===== src/rtl/hist_builder_mp.sv =====
// Multi-pixel timestamp histogram builder: accumulates interleaved samples, then scans each pixel for its peak bin.
// Optional macro HIST_SAT_EN: bin counters saturate instead of wrapping.
module hist_builder_mp #(
  parameter int unsigned NP        = 10,
  parameter int unsigned BIN_W     = 6,
  parameter int unsigned PIXEL_NUM = 3,
  parameter int unsigned ACQ_NUM   = 4,
  parameter int unsigned CNT_W     = 4,
  localparam int unsigned PIX_W    = (PIXEL_NUM > 1) ? $clog2(PIXEL_NUM) : 1
) (
  input  logic               clk,
  input  logic               res,
  input  logic               wr_en,
  input  logic [NP-1:0]      data,
  output logic               ready,
  output logic               peak_valid,
  input  logic               peak_ready,
  output logic [PIX_W-1:0]   peak_pixel,
  output logic [BIN_W-1:0]   peak_bin,
  output logic [CNT_W-1:0]   peak_count,
  output logic               drop_flag
);

  localparam int unsigned BINS   = 2 ** BIN_W;
  localparam int unsigned DEPTH  = PIXEL_NUM * BINS;
  localparam int unsigned ADDR_W = PIX_W + BIN_W;
  localparam int unsigned ACQ_W  = (ACQ_NUM > 1) ? $clog2(ACQ_NUM) : 1;

  typedef enum logic [1:0] {INIT, ACCUM, SCAN, OUT} state_t;

  state_t state, stateNext;

  logic [CNT_W-1:0]  mem [DEPTH];
  logic [ADDR_W-1:0] initCnt;
  logic [PIX_W-1:0]  pixCnt;
  logic [ACQ_W-1:0]  acqCnt;
  logic [PIX_W-1:0]  scanPix;
  logic [BIN_W-1:0]  scanBin;
  logic [BIN_W-1:0]  maxBin;
  logic [CNT_W-1:0]  maxCnt;
  logic              closing;
  logic              s1Valid, s2Valid;
  logic [ADDR_W-1:0] s1Addr, s2Addr;
  logic [CNT_W-1:0]  s2Data;

  logic              accept, lastSlot, initDone, scanLast, scanHigher;
  logic              transfer, pipeEmpty, lastPix, dataHit;
  logic [BIN_W-1:0]  sampleBin;
  logic [ADDR_W-1:0] scanAddr;
  logic [CNT_W-1:0]  scanRd;
  logic              closingNext, readyNext, peakLoad;

  function automatic logic [CNT_W-1:0] incCnt(input logic [CNT_W-1:0] c);
`ifdef HIST_SAT_EN
    return (c == {CNT_W{1'b1}}) ? c : c + CNT_W'(1);
`else
    return c + CNT_W'(1);
`endif
  endfunction

  assign accept     = wr_en && ready;
  assign lastSlot   = (pixCnt == PIX_W'(PIXEL_NUM - 1)) && (acqCnt == ACQ_W'(ACQ_NUM - 1));
  assign dataHit    = (data != '0);
  assign sampleBin  = data[NP-1 -: BIN_W];
  assign initDone   = (initCnt == ADDR_W'(DEPTH - 1));
  assign scanAddr   = {scanPix, scanBin};
  assign scanRd     = mem[scanAddr];
  assign scanLast   = (scanBin == BIN_W'(BINS - 1));
  assign scanHigher = (scanRd > maxCnt);
  assign transfer   = peak_valid && peak_ready;
  assign pipeEmpty  = !s1Valid && !s2Valid;
  assign lastPix    = (scanPix == PIX_W'(PIXEL_NUM - 1));

  // State register
  always_ff @(posedge clk or posedge res) begin
    if (res) state <= INIT;
    else     state <= stateNext;
  end

  // Next-state logic; ACCUM waits for the increment pipeline to drain before scanning
  always_comb begin
    stateNext = state;
    unique case (state)
      INIT:  if (initDone) stateNext = ACCUM;
      ACCUM: if (closing && pipeEmpty) stateNext = SCAN;
      SCAN:  if (scanLast) stateNext = OUT;
      OUT:   if (transfer) stateNext = lastPix ? ACCUM : SCAN;
      default: stateNext = INIT;
    endcase
  end

  // Output/control decode
  always_comb begin
    closingNext = 1'b0;
    readyNext   = 1'b0;
    peakLoad    = 1'b0;
    if (stateNext == ACCUM)
      closingNext = (state == ACCUM) && (closing || (accept && lastSlot));
    readyNext = (stateNext == ACCUM) && !closingNext;
    peakLoad  = (state == SCAN) && scanLast;
  end

  always_ff @(posedge clk or posedge res) begin
    if (res) begin
      ready      <= 1'b0;
      closing    <= 1'b0;
      initCnt    <= '0;
      pixCnt     <= '0;
      acqCnt     <= '0;
      scanPix    <= '0;
      scanBin    <= '0;
      maxBin     <= '0;
      maxCnt     <= '0;
      peak_valid <= 1'b0;
      peak_pixel <= '0;
      peak_bin   <= '0;
      peak_count <= '0;
      drop_flag  <= 1'b0;
    end else begin
      ready   <= readyNext;
      closing <= closingNext;
      initCnt <= (state == INIT) ? initCnt + ADDR_W'(1) : '0;

      if (accept) begin
        if (pixCnt == PIX_W'(PIXEL_NUM - 1)) begin
          pixCnt <= '0;
          acqCnt <= (acqCnt == ACQ_W'(ACQ_NUM - 1)) ? '0 : acqCnt + ACQ_W'(1);
        end else begin
          pixCnt <= pixCnt + PIX_W'(1);
        end
      end

      scanBin <= (state == SCAN) ? scanBin + BIN_W'(1) : '0;
      if (transfer) scanPix <= lastPix ? '0 : scanPix + PIX_W'(1);

      // Running maximum; strict compare keeps the lowest bin on ties
      if (state == SCAN) begin
        if (scanLast) begin
          maxCnt <= '0;
          maxBin <= '0;
        end else if (scanHigher) begin
          maxCnt <= scanRd;
          maxBin <= scanBin;
        end
      end

      if (peakLoad) begin
        peak_valid <= 1'b1;
        peak_pixel <= scanPix;
        peak_bin   <= scanHigher ? scanBin : maxBin;
        peak_count <= scanHigher ? scanRd : maxCnt;
      end else if (transfer) begin
        peak_valid <= 1'b0;
      end

      if (wr_en && !ready) drop_flag <= 1'b1;
    end
  end

  // Two-stage increment pipeline with forwarding of an uncommitted result
  always_ff @(posedge clk or posedge res) begin
    if (res) begin
      s1Valid <= 1'b0;
      s1Addr  <= '0;
      s2Valid <= 1'b0;
      s2Addr  <= '0;
      s2Data  <= '0;
    end else begin
      s1Valid <= accept && dataHit;
      s1Addr  <= {pixCnt, sampleBin};
      s2Valid <= s1Valid;
      s2Addr  <= s1Addr;
      s2Data  <= (s2Valid && (s2Addr == s1Addr)) ? incCnt(s2Data) : mem[s1Addr];
    end
  end

  // Single write port: clear during INIT and SCAN, increment commit during ACCUM
  always_ff @(posedge clk) begin
    if (state == INIT)
      mem[initCnt] <= '0;
    else if (state == SCAN)
      mem[scanAddr] <= '0;
    else if (s2Valid)
      mem[s2Addr] <= incCnt(s2Data);
  end

endmodule


===== config.mk =====
export PLATFORM = ihp-sg13g2
export DESIGN_NAME = hist_builder_mp
export DESIGN_NICKNAME = d
export VERILOG_FILES = /design/src/rtl/hist_builder_mp.sv
export SDC_FILE = /design/constraint.sdc
export NUM_CORES = 1
export LEC_CHECK = 0
export BUFFER_PORTS_ARGS = -buffer_cell sg13g2_buf_1
export CORE_MARGIN = 18
export CORE_UTILIZATION = 45
export CTS_BUF_LIST = sg13g2_buf_8
export DETAILED_ROUTE_END_ITERATION = 6
export GPL_TIMING_DRIVEN = 0
export PLACE_DENSITY = 0.62
export SYNTH_ARGS = -nofsm -noshare
export SYNTH_HDL_FRONTEND = slang
export SYNTH_SLANG_ARGS = --single-unit

===== constraint.sdc =====
create_clock -name clk -period 2.45 [get_ports clk]
set_input_delay 0.735 -clock clk [delete_from_list [all_inputs] [get_ports clk]]
set_output_delay 0.735 -clock clk [all_outputs]
set_load 0.005 [all_outputs]

==> results.md <==
CTS:
- For this design, the CTS-stage hold fixing added 0 buffers.
- In this run the number of H-tree levels came out at 4.
- The longest clock path from root to sink contains 3 buffers.
- Counting every sink on the clock net gives 838.
- Clock-pin slew was measured on the worst setup and hold paths at around 0.040 ns.
- The later pin in the worst-skew pair is clocked with a latency of approximately 0.44 ns.
- The tree is rooted in a sg13g2_buf_8.
- TritonCTS built the clock tree.
- Buffers inserted during clock tree synthesis total around 120.

Floorplan:
- The die covers approximately 220,000 um^2.
- The initialized floorplan defines about 110 standard-cell rows.
- Measured along the y axis, the die boundary spans 469 um.
- From left edge to right edge, the die measures around 470 um.
- The number of ports placed on the die boundary is 29.
- The floorplan step defined a core boundary enclosing between 150,000 and 200,000 um^2.
- Across the placement rows, the number of tap cells is 0.
- The initial utilization of the core area, before any placement, comes to 0.453.

Routing:
- The DRC marker count from the first detailed-route iteration is ~3.3k.
- The routed wire length is ~290,000 um.
- Summing over every cut layer, the via total after detailed routing is roughly 34k.
- In the routed design, unresolved DRC markers number 0.
- Dividing the detail-routed via count by the number of cells gives around 7.4.
- The count of nets left with antenna violations after detail routing is 0.
- The length of the first detailed-routing pass in iterations is 5.
- The average wire per standard cell is just over 60 um.

Worst setup path:
- The worst register-to-register path begins at scanBin[5]$_DFF_PP0_.
- STA classifies the critical path endpoint as a flip-flop.
- The type of element launching the critical path is a flip-flop.
- The critical path ends at maxCnt[2]$_DFFE_PP0P_.
- The worst register-to-register path ends at maxCnt[2]$_DFFE_PP0P_.
- The worst setup path is of the reg2reg kind.
- Data on the critical path is required at its endpoint by between 2 and 3 ns.
- The critical path launch point is scanBin[5]$_DFF_PP0_.
- The worst setup slack for register-to-register paths is -0.47 ns.
- At the worst endpoint, the arrival time is approximately 3.2 ns.
- The largest fanout on the critical path is 8.
- The worst reg2reg path depth is 16.

Power:
- For this design the ratio of total power to cell area is roughly 270 nW/um^2.
- The peak ir drop on the vdd network is 0.00596 V.
- For this design the static power due to leakage is 6.04 uW.

Logic synthesis:
- The number of library cell types mapped by synthesis is 36.
- The number of warnings reported in the yosys synthesis log is 1.
- The synthesized area is ~84,000 um^2.
- A synthesized cell averages roughly 26 um^2.
- The number of synthesized register bits is between 800 and 900.
- Counting every instance in the synthesized netlist gives 3,291.
- Of the synthesized area, sequential elements account for 0.487.

Global route:
- The overall global routing resource usage is 0.163.
- The remaining global-route overflow is 0.
- Entering global routing, the biggest net connects 17 pins.
- The via count of the first global-routing pass is roughly 33k.
- The number of antenna violations at the first check in global routing is 3.
- The first global-routing pass estimated ~370,000 um of wire.

STA:
- Clock skew on the completed layout was measured at 0.0231 ns.
- Of the available clock period, the critical path in the final layout requires 1.19.
- In the final timing run, aggregate negative setup slack is -8.10 ns.
- The total of endpoints with negative setup slack in the final report is 32.
- In this run the tightest slew margin relative to its limit is 0.614.
- The smallest clock period supported by the final layout is computed as 2.92 ns.
- Once routing completed, OpenROAD measured the worst setup slack at -0.471 ns.
- The number of failing hold endpoints at the final stage is 0.
- At the pin with the least slew margin, the transition time is 0.968 ns.
- The count of pins over their slew limit is 0.
- The number of max-fanout violations in the final report is 1.
- Setup repair after global routing could not meet its margin everywhere.
- For this run, the top clock speed supported by timing is about 0.34 GHz.

Cells and area:
- The share of cells above drive strength 1 is 0.180.
- The net count of the finished layout is roughly 4.7k.
- The count of inserted antenna diode cells is 0.
- The area growth from synthesis to layout is 20.6%.
- Once layout is complete, the utilization of the core stands at 0.546.

Status:
- The checks that failed: max-fanout violations, negative setup slack.
- The flow ran to the end, but the final reports show violations.

Place:
- The congestion estimate from routability-driven global placement came to 0.560.
- The count of buffers added on input and output ports is 28.
- Detailed placement finished with a half-perimeter wire length of ~220,000 um.

Hold path:
- The worst hold path passes through 0 cells.
- The min-delay analysis places its worst path in the category reg2reg.

Job:
- Max-cap violations in this run came to 0.
==> area by class of cell <==
cell class / count / area (um^2)
Tie cell: 768 / 5570
Sequential cell: 838 / 41100
Buffer: 333 / 4970
Clock inverter: 1 / 7.26
Timing Repair Buffer: 487 / 7440
Clock buffer: 129 / 3040
Fill cell: 9430 / 84700
Multi-Input combinational cell: 2071 / 39400
Inverter: 39 / 232
==> registers in the layout, indices dropped and copies added (netlist names), 6 cells and up <==
signal and cells:
mem 768, initCnt 8, s1Addr 8, s2Addr 8
maxBin 6, peak_bin 6, scanBin 6
==> Yosys cell counts (all sizes together) <==
cell type / instances / area share
a21o: 12 / 0.0018
a21oi: 32 / 0.0035
a221oi: 15 / 0.0026
a22oi: 45 / 0.0058
and2: 19 / 0.0020
and3: 8 / 0.0012
and4: 1 / 0.00017
buf: 342 / 0.049
dfrbpq: 838 / 0.49
inv: 39 / 0.0025
mux2: 831 / 0.18
mux4: 425 / 0.19
nand2: 161 / 0.014
nand2b: 45 / 0.0048
nand3: 32 / 0.0034
nand4: 17 / 0.0022
nor2: 228 / 0.025
nor2b: 29 / 0.0032
nor3: 35 / 0.0038
nor4: 12 / 0.0017
o21ai: 80 / 0.0086
or2: 9 / 0.00097
or3: 4 / 0.00060
or4: 6 / 0.0010
tiehi: 1 / 0.000086
xnor2: 12 / 0.0021
xor2: 13 / 0.0022
==> kinds of logic after synthesis <==
| family | share of synthesized area |
|---|---|
| buffers and inverters | 0.0517 |
| AND/OR/NAND/NOR | 0.0640 |
| other | 0.0000861 |
| flip-flops | 0.487 |
| XOR/XNOR | 0.00430 |
| multiplexers | 0.371 |
| AO/OA/AOI/OAI | 0.0223 |
==> critical path, cell delays in order (launching register included) <==
cell and delay [ns]:
sg13g2_dfrbpq_1 0.17, sg13g2_buf_2 0.10, sg13g2_buf_8 0.08, sg13g2_buf_1 0.20
sg13g2_nor2_1 0.59, sg13g2_nand3_1 0.38, sg13g2_o21ai_1 0.17, sg13g2_or4_1 0.20
sg13g2_buf_1 0.12, sg13g2_and4_1 0.15, sg13g2_buf_2 0.08, sg13g2_or3_1 0.10
sg13g2_a21oi_2 0.09, sg13g2_buf_8 0.10, sg13g2_buf_16 0.07, sg13g2_o21ai_1 0.09
sg13g2_nand3_1 0.10
==> how the worst min path moves through the flow <==
stage	start	to
floorplan	s1Addr[3]$_DFF_PP0_	s2Addr[3]$_DFF_PP0_
global placement	s1Addr[3]$_DFF_PP0_	s2Addr[3]$_DFF_PP0_
detailed placement	s1Addr[3]$_DFF_PP0_	s2Addr[3]$_DFF_PP0_
CTS	s1Valid$_DFF_PP0_	s2Valid$_DFF_PP0_
global route	s1Valid$_DFF_PP0_	s2Valid$_DFF_PP0_
finish	s1Valid$_DFF_PP0_	s2Valid$_DFF_PP0_
==> placed cells by master (no fill, tap or decap), types with 9 or more instances in the layout <==
master / synthesis / final
sg13g2_nand2b_1: 45 / 44
sg13g2_and2_1: 19 / 16
sg13g2_nor3_1: 35 / 34
sg13g2_buf_4: 34 / 101
sg13g2_nand3_1: 32 / 32
sg13g2_a221oi_1: 15 / 15
sg13g2_dfrbpq_1: 838 / 837
sg13g2_nor2_2: 125 / 141
sg13g2_a21oi_2: 1 / 12
sg13g2_o21ai_1: 80 / 80
sg13g2_nand2_2: 0 / 72
sg13g2_buf_1: 160 / 364
sg13g2_a21o_1: 11 / 9
sg13g2_mux2_1: 831 / 828
sg13g2_buf_2: 91 / 122
sg13g2_nand2_1: 161 / 89
sg13g2_a22oi_1: 45 / 45
sg13g2_nor2_1: 103 / 87
sg13g2_a21oi_1: 31 / 20
sg13g2_inv_1: 39 / 36
sg13g2_nand4_1: 17 / 17
sg13g2_tiehi: 1 / 768
sg13g2_or2_1: 9 / 9
sg13g2_buf_16: 15 / 78
sg13g2_mux4_1: 425 / 425
sg13g2_nor2b_1: 27 / 22
sg13g2_xnor2_1: 12 / 12
sg13g2_buf_8: 42 / 284
sg13g2_xor2_1: 13 / 13
==> what timing repair did <==
action	in CTS	in global routing
pin swaps	90	85
setup buffers	157	57
resized for setup	446	177
setup endpoints to repair	803	715
==> metal layers <==
metal | up-vias | share of wire | wire length [um] | track usage
Metal5 | - | 0.014 | 3980 | 0.00342
Metal4 | 204 | 0.095 | 27100 | 0.0280
Metal3 | 2022 | 0.47 | 133000 | 0.280
Metal2 | 16726 | 0.42 | 121000 | 0.349
Metal1 | 15425 | - | - | -
==> stage by stage <==
stage,hold WS (ns),instance area [um^2],worst slack (ns),power (uW),std cells
finish,0.208,102000,-0.471,27100,4666
global route,0.228,102000,-0.497,27500,4666
CTS,0.229,99800,-0.338,26900,4613
detailed placement,0.215,91900,-3.50,19700,4333
global placement,0.221,90100,-0.867,19600,4086
floorplan,0.191,89900,0.286,19400,4058
==> report_power, final <==
group          total, uW  internal [uW]  switching (uW)
combinational       1050            512             541
clock               7530           3870            3650
sequential         18500          18500            6.75
total              27100          22900            4200
No activity file was read; power rests on OpenSTA's default activity.
